**config.mk**
```make
export PLATFORM = asap7
export DESIGN_NAME = ifetch_queue
export DESIGN_NICKNAME = d
export VERILOG_FILES = /design/src/rtl/ifetch_queue.sv
export SDC_FILE = /design/constraint.sdc
export NUM_CORES = 1
export LEC_CHECK = 0
export BUFFER_PORTS_ARGS = -buffer_cell BUFx2_ASAP7_75t_R
export CAP_MARGIN = 20
export CORE_MARGIN = 1.5
export CORE_UTILIZATION = 30
export CORNER = BC
export DETAILED_ROUTE_END_ITERATION = 12
export SLEW_MARGIN = 15
export SYNTH_ARGS = -nofsm -noshare
export SYNTH_HDL_FRONTEND = slang
export SYNTH_SLANG_ARGS = --single-unit
export TNS_END_PERCENT = 20
```
**constraint.sdc**
```tcl
# times in ps, capacitances in fF
create_clock -name clk -period 254 [get_ports clk]
set_clock_uncertainty 20 [all_clocks]
set_input_delay 12.7 -clock clk [delete_from_list [all_inputs] [get_ports clk]]
set_output_delay 12.7 -clock clk [all_outputs]
set_load 0.5 [all_outputs]
```
**src/rtl/ifetch_queue.sv**
```systemverilog
// ----------------------------------------------------------------------------
// ifetch_queue
//
// Purpose:
//   Instruction fetch stage that sits directly behind the simulation
//   instruction memory. It owns the fetch PC and drives a word address to the
//   memory every cycle. The memory answers one cycle later with a word in its
//   own byte order. This block byte-reverses that word into RISC-V order and
//   buffers up to two {pc, inst} pairs. Decode drains the buffer through a
//   valid/ready handshake. A redirect from execute flushes every queued fetch
//   and the fetch that is in flight, then starts fetching from the target at
//   once.
//
// Parameters:
//   RESET_PC        PC of the first fetch after reset (word aligned).
//
// Ports:
//   clk             clock, all state updates on the rising edge
//   rst             synchronous active-high reset
//   imem_addr       word address to instruction memory (PC[31:2])
//   imem_inst       memory word for the previous cycle's address, byte-reversed
//   redirect_valid  replace the fetch PC and flush this cycle
//   redirect_pc     redirect target, bits [1:0] ignored
//   if_valid        queue head holds a valid instruction
//   if_ready        decode accepts the head this cycle
//   if_pc           PC of the head instruction
//   if_inst         head instruction in RISC-V byte order
// ----------------------------------------------------------------------------
module ifetch_queue #(
    parameter logic [31:0] RESET_PC = 32'h00000000
) (
    input  logic        clk,
    input  logic        rst,
    output logic [29:0] imem_addr,
    input  logic [31:0] imem_inst,
    input  logic        redirect_valid,
    input  logic [31:0] redirect_pc,
    output logic        if_valid,
    input  logic        if_ready,
    output logic [31:0] if_pc,
    output logic [31:0] if_inst
);

    // Fetch state
    logic [31:0] fetch_pc_q,    fetch_pc_d;
    logic        inflight_q,    inflight_d;
    logic [31:0] inflight_pc_q, inflight_pc_d;

    // Two-entry queue. Slot 0 is always the head, and slot 1 is behind it.
    logic [31:0] slot0_pc_q,   slot0_pc_d;
    logic [31:0] slot0_inst_q, slot0_inst_d;
    logic [31:0] slot1_pc_q,   slot1_pc_d;
    logic [31:0] slot1_inst_q, slot1_inst_d;
    logic [1:0]  count_q,      count_d;

    logic [31:0] redirect_target;
    logic [31:0] swapped_inst;
    logic        pop;
    logic        push;
    logic        issue;
    logic [2:0]  occupancy_next;

    // The low bits of the target are forced to zero, so the target is always word aligned.
    assign redirect_target = redirect_pc & 32'hFFFF_FFFC;

    // Convert the memory's byte order to RISC-V order.
    assign swapped_inst = {imem_inst[7:0], imem_inst[15:8],
                           imem_inst[23:16], imem_inst[31:24]};

    // Any handshake in a redirect cycle is discarded together with the
    // entry it would have accepted. Likewise, the response that arrives
    // during a redirect belongs to the old path and is not captured.
    assign pop  = if_valid & if_ready & ~redirect_valid;
    assign push = inflight_q & ~redirect_valid;

    // Issue a new fetch only if its response is sure to find a free slot
    // next cycle. Because of this rule, the queue never overflows, and at
    // most one fetch is ever outstanding.
    assign occupancy_next = {1'b0, count_q} - {2'b00, pop} + {2'b00, push} + 3'd1;
    assign issue          = (occupancy_next <= 3'd2);

    // While reset is held, the address shows the reset PC. This keeps the
    // memory pointed at the restart address even when reset is asserted
    // mid-stream, before the fetch PC register has been reloaded.
    assign imem_addr = rst            ? RESET_PC[31:2]        :
                       redirect_valid ? redirect_target[31:2] :
                                        fetch_pc_q[31:2];

    // The head outputs come straight from registers. This gives no
    // combinational path from if_ready to them.
    assign if_valid = (count_q != 2'd0);
    assign if_pc    = slot0_pc_q;
    assign if_inst  = slot0_inst_q;

    // Next-state logic for fetch control and the queue.
    always_comb begin
        fetch_pc_d    = fetch_pc_q;
        inflight_d    = inflight_q;
        inflight_pc_d = inflight_pc_q;
        slot0_pc_d    = slot0_pc_q;
        slot0_inst_d  = slot0_inst_q;
        slot1_pc_d    = slot1_pc_q;
        slot1_inst_d  = slot1_inst_q;
        count_d       = count_q;

        if (redirect_valid) begin
            // Flush, then issue the target in the same cycle. This makes
            // the target reach the head two cycles later.
            count_d       = 2'd0;
            inflight_d    = 1'b1;
            inflight_pc_d = redirect_target;
            fetch_pc_d    = redirect_target + 32'd4;
        end else begin
            inflight_d = issue;
            if (issue) begin
                inflight_pc_d = fetch_pc_q;
                fetch_pc_d    = fetch_pc_q + 32'd4;
            end

            case ({pop, push})
                2'b10: begin
                    slot0_pc_d   = slot1_pc_q;
                    slot0_inst_d = slot1_inst_q;
                    count_d      = count_q - 2'd1;
                end
                2'b01: begin
                    if (count_q == 2'd0) begin
                        slot0_pc_d   = inflight_pc_q;
                        slot0_inst_d = swapped_inst;
                    end else begin
                        slot1_pc_d   = inflight_pc_q;
                        slot1_inst_d = swapped_inst;
                    end
                    count_d = count_q + 2'd1;
                end
                2'b11: begin
                    // The occupancy does not change. The new word lands right
                    // behind whatever moves up to the head.
                    if (count_q == 2'd1) begin
                        slot0_pc_d   = inflight_pc_q;
                        slot0_inst_d = swapped_inst;
                    end else begin
                        slot0_pc_d   = slot1_pc_q;
                        slot0_inst_d = slot1_inst_q;
                        slot1_pc_d   = inflight_pc_q;
                        slot1_inst_d = swapped_inst;
                    end
                end
                default: ;
            endcase
        end
    end

    // State registers. Reset takes priority over redirect and handshake.
    always_ff @(posedge clk) begin
        if (rst) begin
            fetch_pc_q    <= RESET_PC;
            inflight_q    <= 1'b0;
            inflight_pc_q <= 32'h0;
            slot0_pc_q    <= 32'h0;
            slot0_inst_q  <= 32'h0;
            slot1_pc_q    <= 32'h0;
            slot1_inst_q  <= 32'h0;
            count_q       <= 2'd0;
        end else begin
            fetch_pc_q    <= fetch_pc_d;
            inflight_q    <= inflight_d;
            inflight_pc_q <= inflight_pc_d;
            slot0_pc_q    <= slot0_pc_d;
            slot0_inst_q  <= slot0_inst_d;
            slot1_pc_q    <= slot1_pc_d;
            slot1_inst_q  <= slot1_inst_d;
            count_q       <= count_d;
        end
    end

endmodule

```
Word level (Yosys, flattened, before mapping)

Index checks and enable logic that the tools add are counted.

Magnitude comparators: 1
Mux-type cells: 20
Bitwise operators: 4
Add/subtract/negate cells: 7
Equality and inequality tests: 7
Reduce and logical (&&, ||, !) cells: 9

Operators with widths:

| kind                    | count |
|---|---|
| $mux W32                | 12 |
| $pmux W32 S3            | 2 |
| $pmux W32 S2            | 2 |
| $add A32 B3 Y32 const B | 2 |
| $mux W30                | 2 |
| $reduce_bool A2 Y1      | 4 |
| $ne A2 B2 Y1 const B    | 3 |
| $eq A2 B1 Y1 const B    | 2 |
| $eq A2 B2 Y1 const B    | 2 |
| $pmux W2 S2             | 1 |
| $reduce_and A4 Y1       | 1 |
| $add A3 B1 Y3           | 1 |
| $add A3 B1 Y3 const B   | 1 |
| $and A1 B1 Y1           | 3 |
| $le A3 B2 Y1 const B    | 1 |
| $reduce_and A3 Y1       | 1 |
| $reduce_bool A3 Y1      | 1 |
| $sub A2 B1 Y3           | 1 |
| $add A2 B1 Y2 const B   | 1 |
| $logic_not A2 Y1        | 1 |
| $reduce_or A2 Y1        | 1 |
| $sub A2 B1 Y2 const B   | 1 |
| $mux W1                 | 1 |
| $not A1 Y1              | 1 |

Register bits after elaboration: 195
Word-level logic and storage cells: 57
Output and inout bits: 95
Input port bits: 68

Logic depth before layout (Yosys ltp)

Gate-level depths: netlist of the first run.

Word-level depth: 9
Depth in mapped cells: 12
Mapped depth without buffers: 7

Worst setup path after synthesis of the first run

Ideal clock, no wire load.

Path type: register to register
Start point: register fetch_pc_q[3]
End point: register fetch_pc_q[24]
Buffers on the path: 2
Library setup time: 15.4 ps
Path slack: 5.2 ps
Cell stages (with the launch flop): 10
Data arrival time: 213.4 ps
Path through: DFFHQNx1 NOR2x1 AO21x2 AND4x1 BUFx6f AND3x4 BUFx6f AND4x2 AO21x1 AND4x2

Longest elaborated chain between the ends: 3

RTL lines:

| item                     | line | source |
|---|---|---|
| start: declaration       | 45   | `logic [31:0] fetch_pc_q, fetch_pc_d;` |
| start signal: assignment | 166  | `fetch_pc_q <= fetch_pc_d;` |
| $add A32 B3 Y32          | 117  | `fetch_pc_d = fetch_pc_q + 32'd4;` |
| $mux W32                 | 115  | `if (issue) begin` |
| $mux W32                 | 106  | `if (redirect_valid) begin` |

No other way between the ends. The select of a mux whose other input is x is not followed.
A chain may end at the register's enable or synchronous reset.

Final worst setup path of the first run

Start point: register fetch_pc_q[2]
End point: register fetch_pc_q[22]

Same word-level chain as after synthesis.

==> impl_results.md, run 1 <==
- Status: complete, no violations
- Synthesis Warnings: 1
- Ant. Diodes: 0
- Starting Density: ~30%
- Die H: 24.5 um
- TritonRoute pass-1 iters: 4
- Critical-path top delay cell: DFFHQNx1
- CTS sink cnt: 187
- Routability cong.: roughly 0.52
- Drt wl/cell: 2.12 um
- Fin cells: 1606
- Worst-path cell chain: NOR2x1 -> AO21x2 -> AND4x2 -> AND3x4 -> AND4x2 -> NOR2x1 -> AO221x1 -> BUFx2
- Slew Viols, Final: 0
- CTS Buf Count: 17
- Vias per Instance: about 6.7
- DP Area: 154 um2
- # DRC: 0
- Max frequency: around 4000 MHz
- Part of the cycle the worst path needs: 97.7%
- Syn avg cell area: 0.133 um2
- Relative slew margins: 72.1%
- H-Tree Depth: 4
- Fin nets: 1503
- Top cells by count, synth: DFFHQNx1 (187), NAND2x1 (158), OA211x2 (158)
- Power density cells: 16800 nW/um2
- Synth area leader: DFFHQNx1
- Asr flop ratio synth: 0%
- Final hold vios: 0
- RSZ-0062 raised after global routing: false
- Critical path fanouts, max: 8
- Synth Flop Type: DFFHQNx1
- Routed wire length: 3400 um
- Worst-path clk slew: 14 ps
- Vias: between 10k and 15k
- Most common cell in the netlist: DFFHQNx1
- HPWL after DPL: 2290 um
- Worst vdd ir: 0.00714 V
- CP endpoint kind: flop
- Clock Root Buffer: BUFx8
- Min Tclk post-route: 248 ps
- Seq/Total Area, Yosys: 39.4%
- Std cell rows: 79
- P&R area growth vs syn: 30.8%
- Max Cap Viol: 0
- Final Util: between 30% and 40%
- Antenna Nets Post-Route: 0
- Total GRT Usage: between 6 and 7%
- Iteration-0 DRC count of the detailed router: 213
- Vias in the first global route: 10.1k
- Pin count of the biggest net entering global routing: 68
- Core ar.: 457 um2
- Port Buffers: 158
- Share of the synthesized area in the top cell type: 39.4%
- Crit path max-delay family: simple AND/OR/NAND/NOR gates
- Worst EP required: 288 ps
- Clock Path Buffers: 2
- Area of the mapped netlist: 138 um2
- Crit-path max cell delay: ~45 ps
- Final instance area: around 180 um2
- CP Class: reg2reg
- Setup bufs post-CTS: 0
- Ports: 163
- CTS tree: built
- First-pass GRT wire length: roughly 5300 um
- Startpoint class of the critical path: flop
- Die Wd: roughly 24 um
- Leak pwr: 114 nW
- Number of setup violations in the final report: 0
- Register bit count reported by yosys: between 150 and 200
- Cell variety after synth: 41
- Grt total ovfl: 0
- Slew @ Worst Pin: 89.4 ps
- Dpl cells: between 1k and 1.5k
- R2R setup slack: around 5.7 ps
- Worst min path class: in2reg
- Worst-Skew Late Latency: 62 ps
- Largest cells by area after synthesis: DFFHQNx1 (39%), OA211x2 (13%), NAND2x1 (10%)
- Bufs and invs on worst path: 1
- Share of layout cells above drive strength 1: a little over half
- Post-synthesis instance total: 1042
- WP data arrival: 283 ps
- Die area: 599 um2
## sequential cells by signal, summed over array words and instances, names as in the netlist
signal	cells
slot1_inst_q	32
slot1_pc_q	30
fetch_pc_q	30
if_pc	30
count_q	2
if_inst	32
inflight_q	1
inflight_pc_q	30
## layer usage
layer / vias up / wire (um) / GRT usage (%)
M1: 4346 / - / -
M2: 5788 / 1510 / 16.9
M3: 490 / 1540 / 13.1
M4: 85 / 267 / 2.18
M5: 0 / 86 / 1.63
M6: 0 / 0 / 0
M7: - / 0 / 0
## worst min-delay path, cell delays in order
cell and delay (ps):
BUFx2 10, BUFx2 11, BUFx2 12, NAND2x1 6
BUFx2 13, OAI21x1 9, XNOR2x2 18, OAI21x1 6
## where the power goes
part / internal, W / total, W / switching (W)
combinational: 0.000271 / 0.000499 / 0.000228
clock: 0.000767 / 0.00131 / 0.000544
sequential: 0.00119 / 0.00123 / 0.0000406
## per-stage QoR
stage               hold WS (ps)  setup TNS [ps]  setup WS (ps)  total power [W]
floorplan                   3.78               0           5.20          0.00156
global placement            17.0           -12.5          -4.12          0.00169
detailed placement          17.0           -14.5          -4.70          0.00169
CTS                        0.590               0           5.11          0.00306
global route                2.09               0          0.941          0.00312
finish                      4.94               0           5.73          0.00304
## cells by family (layout without fill, tap and decap cells)
logic type / after synthesis / after routing / synth area share, %
flip-flops: 187 / 187 / 39.4
buffers and inverters: 205 / 610 / 9.07
AO/OA/AOI/OAI: 305 / 305 / 27.9
AND/OR/NAND/NOR: 329 / 329 / 21.8
XOR/XNOR: 15 / 15 / 1.74
other: 1 / 2 / 0.0316
## worst paths after layout
kind	from	end	cells after the start
hold reg to reg	if_pc[21]	if_pc[21]	1
setup reg to reg	fetch_pc_q[2]	fetch_pc_q[22]	8
setup / recovery	fetch_pc_q[2]	fetch_pc_q[22]	8
hold / removal	redirect_pc[12]	fetch_pc_q[12]	8
## timing repair
| action | CTS | global route |
|---|---|---|
| setup endpoints to repair | 3 | 1 |
| pin swaps | 0 | 1 |
| hold buffers | 242 | 0 |
| resized for setup | 1 | 0 |
| hold endpoints to repair | 158 | 0 |
## cell usage in the layout, fill, tap and decap left out, types with 10 or more instances in the layout
| master | n |
|---|---|
| OR2x2 | 38 |
| INVx1 | 112 |
| AOI211x1 | 63 |
| DFFHQNx1 | 187 |
| NOR2x1 | 45 |
| BUFx2 | 399 |
| BUFx16f | 16 |
| XNOR2x2 | 12 |
| AND2x2 | 18 |
| AO21x1 | 12 |
| OAI21x1 | 14 |
| OR3x1 | 31 |
| OA21x2 | 33 |
| BUFx3 | 44 |
| AOI21x1 | 10 |
| NAND2x1 | 158 |
| BUFx6f | 19 |
| OA211x2 | 158 |
## cell type report
| cell class | count | area (um2) |
|---|---|---|
| multi-input cells | 649 | 71.3 |
| clock inverters | 11 | 2.39 |
| inverters | 114 | 5.02 |
| flip-flops and latches | 187 | 54.5 |
| fillers | 2189 | 276 |
| repair buffers | 464 | 36.6 |
| tie cells | 2 | 0.0875 |
| clock buffers | 21 | 6.42 |
| well taps | 158 | 4.61 |
Note: power is estimated with default switching activity, not from simulation.
==> run 2, diff against run 1 <==
--- a/config.mk
+++ b/config.mk
@@ -10,6 +10,7 @@
 export CORE_MARGIN = 1.5
 export CORE_UTILIZATION = 30
 export CORNER = BC
+export CTS_CLUSTER_SIZE = 16
 export DETAILED_ROUTE_END_ITERATION = 12
 export SLEW_MARGIN = 15
 export SYNTH_ARGS = -nofsm -noshare
==> constraint.sdc (replaced) <==
# times in ps, capacitances in fF
create_clock -name clk -period 270 [get_ports clk]
set_clock_uncertainty 20 [all_clocks]
set_input_delay 13.5 -clock clk [delete_from_list [all_inputs] [get_ports clk]]
set_output_delay 13.5 -clock clk [all_outputs]
set_load 0.5 [all_outputs]
==> run 2 against run 1 <==
Final area about the same. Combinational power decreased by 4.6%. Fmax decreased by 5.8%. Power decreased by 6.0%. Via count increased by 1.9%. Critical path depth increased by 1. Critical endpoint is now fetch_pc_q[25]. Sequential power decreased by 7%. Highest routed layer unchanged. Clock power decreased by 7%. Sequential cell count unchanged. Largest power group unchanged. Register-to-register slack about the same. First-iteration DRC count increased by 15%.
==> impl_results.md, run 2 (synthesis results as in run 1) <==
- Status: complete, no violations
- Slew Viols, Final: 0 (unchanged)
- Startpoint class of the critical path: flop
- Grt total ovfl: 0 (unchanged)
- Fillers: 2136 (-2.4%)
- Critical-path top delay cell: DFFHQNx1
- Min Tclk post-route: 264 ps (+15.3 ps)
- DR WL M4: 286 um (+7.1%)
- Sw Share: 28.2% (+1.4 points)
- Part of the cycle the worst path needs: 97.6% (-0.14 points)
- Pin count of the biggest net entering global routing: 82 (+21%)
- Crit-path max cell delay: 42 ps (-3 ps)
- CP startpoint: fetch_pc_q[4]
- Vias: 10.9k (+1.9%)
- # DRC: 0 (unchanged)
- Drt wl/cell: 2.10 um (-0.80%)
- Worst vdd ir: 0.00770 V (+7.8%)
- P&R area growth vs syn: 30.9% (about the same)
- Reg area: 54.5 um2 (unchanged)
- Starting Density: 30.2% (unchanged)
- Clock Root Buffer: BUFx8
- Max frequency: 3790 MHz (-5.8%)
- Routed wire length: 3420 um (+0.62%)
- Leak pwr: 113 nW (-1.3%)
- Clock Path Buffers: 2 (unchanged)
- Hold path start: redirect_pc[9]
- Final instance area: 181 um2 (about the same)
- Worst-path clk slew: 12 ps (-2 ps)
- Iteration-0 DRC count of the detailed router: 246 (+15%)
- HPWL after DPL: 2230 um (-2.3%)
- CP endpoint kind: flop
- Fin nets: 1526 (+1.5%)
- Setup TNS: 0 ps (unchanged)
- DP Area: 152 um2 (-1.8%)
- Critical path fanouts, max: 8 (unchanged)
- Slew @ Worst Pin: 285 ps (+196 ps)
- Total Power: 0.00285 W (-6.0%)
- Area occupied by multi-input gates: 71.3 um2 (about the same)
- Worst-Skew Late Latency: 62 ps (about the same)
- Worst EP required: 302 ps (+14 ps)
- RSZ-0062 raised after global routing: false
- Vias in the first global route: 10.3k (+1.5%)
- Routability cong.: 0.522 (about the same)
- Final Util: 39.6% (about the same)
- Most common cell after layout, fill and taps aside: BUFx2
- Port Buffers: 158 (unchanged)
- Routed length on M2: 1480 um (-1.9%)
- Total GRT Usage: 6.92% (about the same)
- Logic gate share of total power: 16.7% (+0.3 points)
- Std cell rows: 79 (unchanged)
- Die area: 599 um2 (unchanged)
- TritonRoute pass-1 iters: 4 (unchanged)
- WL M3: 1570 um (+2.2%)
- CTS Buf Count: 17 (unchanged)
- Seq pwr share: 40.5% (about the same)
- Power density cells: 15800 nW/um2 (-6.1%)
- P_int: 0.00205 W (-7.9%)
- Ports: 163 (unchanged)
- CP Class: reg2reg
- Ant. Diodes: 0 (unchanged)
- CTS tree: built
- Core ar.: 457 um2 (unchanged)
- Die Wd: 24.5 um (unchanged)
- First-pass GRT wire length: 5330 um (+0.15%)
- Share of layout cells above drive strength 1: 54.7% (+0.65 points)
- Worst R2R Start: fetch_pc_q[4]
- Psw: 0.000804 W (-1.0%)
- Max Cap Viol: 0 (unchanged)
- Die H: 24.5 um (unchanged)
- Most frequent cells in the layout: BUFx2 (442), DFFHQNx1 (187), NAND2x1 (158), OA211x2 (158), INVx1 (112)
- Worst min path class: in2reg
- CTS sink cnt: 187 (unchanged)
- Antenna Nets Post-Route: 0 (unchanged)
- H-Tree Depth: 4 (unchanged)
- WP data arrival: 296 ps (+13 ps)
- Number of setup violations in the final report: 0 (unchanged)
- Vias per Instance: 6.70 (+0.46%)
- Clk pwr share: 42.8% (-0.3 points)
- Final hold vios: 0 (unchanged)
- Relative slew margins: 11.0% (-61 points)
- Resized cells post-CTS: 0 (-1)
- Worst-path cell chain: NOR2x1 -> AO21x2 -> AND4x1 -> AND3x4 -> AND3x4 -> OR4x1 -> BUFx2 -> NAND3x1 -> BUFx2
[run 2: cell count changes in the layout (fill, tap and decap cells not counted), sizes merged]
| cell | change |
|---|---|
| BUF | +20 |
| INV | +3 |
[run 2: worst paths after layout]
check        cells after the start              to  slack (ps)
max                              9  fetch_pc_q[25]           6
min                              7   fetch_pc_q[9]           5
max reg2reg                      9  fetch_pc_q[25]           6
min reg2reg                      1       if_pc[14]          20
[run 2: final cells by class]
type | instances | share of cell area [%]
Clock buffer | 18 | 3.17
Clock inverter | 14 | 1.58
Inverter | 114 | 2.77
Multi-Input combinational cell | 649 | 39.4
Sequential cell | 187 | 30.1
Tap cell | 158 | 2.54
Tie cell | 2 | 0.0483
Timing Repair Buffer | 487 | 20.4
[run 2: metrics by stage]
step / hold WS (ps) / cells / worst slack (ps)
finish: 5.43 / 1629 / 6.46
global route: 3.33 / 1629 / 0.781
CTS: -18.1 / 1616 / 7.66
detailed placement: 17.9 / 1312 / 10.4
global placement: 17.8 / 1312 / 8.78
floorplan: 4.58 / 1043 / 21.2
[run 2: timing repair]
action,in CTS,in global routing
setup endpoints to repair,0,0
endpoints found under the hold margin,159,12
hold buffers,272,13
setup buffers,0,0
[run 2: metal layers]
layer	track usage, %	vias to the layer above	share of wire [%]
M1	-	4392	-
M7	0	-	0
M3	13.3	499	46
M6	0	0	0
M5	1.65	0	2.5
M4	2.37	82	8.4
M2	16.5	5939	43
[run 2: worst max-delay path: cells and delay by family (launching register included)]
kind,cells,cell delay (ps)
AO/OA/AOI/OAI,1,25
buffers and inverters,2,31
flip-flops,1,42
AND/OR/NAND/NOR,6,132
[run 2: power groups by stage]
stage / Clock, W / Combinational, W / Sequential [W]
2_1_floorplan: 0 / 0.000286 / 0.00118
3_3_place_gp: 0 / 0.000388 / 0.00119
3_5_place_dp: 0 / 0.000388 / 0.00119
4_1_cts: 0.00124 / 0.000473 / 0.00116
5_1_grt: 0.00127 / 0.000501 / 0.00116
6_report: 0.00122 / 0.000476 / 0.00115
==> run 3, diff against run 2 <==
--- a/config.mk
+++ b/config.mk
@@ -7,11 +7,14 @@
 export LEC_CHECK = 0
 export BUFFER_PORTS_ARGS = -buffer_cell BUFx2_ASAP7_75t_R
 export CAP_MARGIN = 20
+export CELL_PAD_IN_SITES_DETAIL_PLACEMENT = 0
+export CELL_PAD_IN_SITES_GLOBAL_PLACEMENT = 2
 export CORE_MARGIN = 1.5
 export CORE_UTILIZATION = 30
 export CORNER = BC
 export CTS_CLUSTER_SIZE = 16
 export DETAILED_ROUTE_END_ITERATION = 12
+export PLACE_DENSITY_LB_ADDON = 0.05
 export SLEW_MARGIN = 15
 export SYNTH_ARGS = -nofsm -noshare
 export SYNTH_HDL_FRONTEND = slang
==> run 3 against run 2 <==
Sequential share of layout area about the same. Worst setup slack is essentially flat. Clock power about the same. Largest power group unchanged.
==> impl_results.md, run 3 (synthesis results as in run 1) <==
- FF-to-FF path depth: 9 (unchanged)
- HPWL after DPL: 2440 um (+9.5%)
- Part of the cycle the worst path needs: 97.6% (about the same)
- Bufs and invs on worst path: 2 (unchanged)
- Worst-path clk slew: 11 ps (about the same)
- Slew Viols, Final: 0 (unchanged)
- Place WS: 11.8 ps (+1.44 ps)
- Relative slew margins: 43.2% (+32 points)
- CP Class: reg2reg
- Die Wd: 24.5 um (unchanged)
- Std cell rows: 79 (unchanged)
- Hold Crit Depth: 5 (-2)
- Final Util: 39.6% (about the same)
- Number of setup violations in the final report: 0 (unchanged)
- Clock Path Buffers: 2 (unchanged)
- Power density cells: 15700 nW/um2 (-0.63%)
- Crit path max-delay family: simple AND/OR/NAND/NOR gates
- First-pass GRT wire length: 5560 um (+4.3%)
- Die area: 599 um2 (unchanged)
- P&R area growth vs syn: 30.8% (about the same)
- Ports: 163 (unchanged)
- WP depth: 9 (unchanged)
- Worst-Skew Late Latency: 64 ps (+2 ps)
- Final WS setup: 6.44 ps (-0.0229 ps)
- Crit-path max cell delay: 45 ps (+3 ps)
- Drt wl/cell: 2.22 um (+5.8%)
- Core ar.: 457 um2 (unchanged)
- Final instance area: 181 um2 (about the same)
- Share of layout cells above drive strength 1: 54.9% (+0.28 points)
- H-Tree Depth: 4 (unchanged)
- CTS tree: built
- Port Buffers: 158 (unchanged)
- Ant. Diodes: 0 (unchanged)
- TritonRoute pass-1 iters: 4 (unchanged)
- DP Area: 152 um2 (about the same)
- Worst-path cell chain: NOR2x1 -> AO21x2 -> AND4x2 -> NAND3x1 -> OR3x2 -> OR5x1 -> BUFx2 -> NAND3x1 -> BUFx2
- CP endpoint kind: flop
- Startpoint class of the critical path: flop
- CTS Buf Count: 17 (unchanged)
- Routability cong.: 0.522 (about the same)
- RSZ-0062 raised after global routing: false
- Grt total ovfl: 0 (unchanged)
- Min Tclk post-route: 264 ps (+0.0228 ps)
- Worst min path class: in2reg
- Setup TNS: 0 ps (unchanged)
- Iteration-0 DRC count of the detailed router: 169 (-31%)
- Vias in the first global route: 10.4k (+1.2%)
- WHS Endpoint: slot1_pc_q[22]
- Vias: 10.9k (-0.39%)
- Routed wire length: 3640 um (+6.3%)
- Most common cell after layout, fill and taps aside: BUFx2
- Worst vdd ir: 0.00786 V (+2.1%)
- Final hold vios: 0 (unchanged)
- CTS sink cnt: 187 (unchanged)
- Starting Density: 30.2% (unchanged)
- Most frequent cells in the layout: BUFx2 (455), DFFHQNx1 (187), NAND2x1 (158), OA211x2 (158), INVx1 (112)
- Max frequency: 3790 MHz (about the same)
- # DRC: 0 (unchanged)
- R2R setup slack: 6 ps (about the same)
- Fin nets: 1533 (+0.46%)
- Critical path fanouts, max: 6 (-2)
- Slew @ Worst Pin: 182 ps (-103 ps)
- WP data arrival: 294 ps (-2 ps)
- Leak pwr: 113 nW (about the same)
- Clock Root Buffer: BUFx8
- Die H: 24.5 um (unchanged)
- Total GRT Usage: 7.39% (+0.48 points)
- Hold slack final: 1.43 ps (-4.00 ps)
- R2r endpoint: fetch_pc_q[25]
- Max Cap Viol: 0 (unchanged)
- Worst EP required: 301 ps (-2 ps)
- Status: complete, no violations
- Antenna Nets Post-Route: 0 (unchanged)
- Critical-path top delay cell: DFFHQNx1
- Vias per Instance: 6.64 (-0.82%)
- Hold path start: if_ready
- Pin count of the biggest net entering global routing: 76 (-7.3%)
- Worst R2R Start: fetch_pc_q[2]
[run 3: cell types whose count changed in the layout (fill, tap and decap cells not counted)]
cell,previous run,this run
INVx6,2,1
BUFx6f,14,16
BUFx3,31,29
AND4x1,3,2
BUFx12,0,3
BUFx2,442,455
AND4x2,6,7
CKINVDCx10,3,0
INVx8,5,0
INVx5,2,1
INVx3,0,1
[run 3: per-stage QoR]
stage          total power (W)  cells
2_1_floorplan          0.00147   1043
3_3_place_gp           0.00158   1309
3_5_place_dp           0.00158   1309
4_1_cts                0.00285   1610
5_1_grt                0.00292   1636
6_report               0.00283   1636
[run 3: layout make-up]
cell class,instances,area [um2]
clock buffers,27,6.88
clock inverters,5,0.933
fillers,2423,276
inverters,114,5.02
multi-input cells,649,71.3
flip-flops and latches,187,54.5
well taps,158,4.61
tie cells,2,0.0875
repair buffers,494,37.6
[run 3: tightest hold or removal path, cell delays in order]
cell     delay [ps]
BUFx2            11
BUFx2            16
OR2x2            18
AOI21x1          10
OA211x2          23
[run 3: how the worst max path moves through the flow]
| stage | from | end | slack [ps] |
|---|---|---|---|
| 5_1_grt | fetch_pc_q[2] | fetch_pc_q[25] | 0.5 |
| 6_report | fetch_pc_q[2] | fetch_pc_q[25] | 6 |
| 3_5_place_dp | redirect_valid | fetch_pc_q[31] | 12 |
| 3_3_place_gp | redirect_valid | fetch_pc_q[31] | 15 |
| 2_1_floorplan | fetch_pc_q[3] | fetch_pc_q[24] | 21 |
| 4_1_cts | fetch_pc_q[3] | fetch_pc_q[25] | 4 |
[run 3: power breakdown]
part           leakage, nW  switching [W]  internal, W  total (W)
sequential            30.5      0.0000383      0.00112    0.00116
combinational         75.1       0.000219     0.000263   0.000482
clock                 7.19       0.000462     0.000733    0.00120
total                  113       0.000719      0.00211    0.00283
[run 3: metal layers]
layer	vias up	global-route usage (%)	wire length, um
M1	4406	-	-
M2	6018	17.8	1690
M3	339	13.6	1620
M4	106	2.65	203
M5	0	2.24	123
M6	0	0	0
M7	-	0	0
[run 3: timing repair]
action,CTS,global route
hold endpoints to repair,159,24
hold buffers,269,23
endpoints found under the setup margin,0,1
setup buffers,0,3
resized for setup,0,1
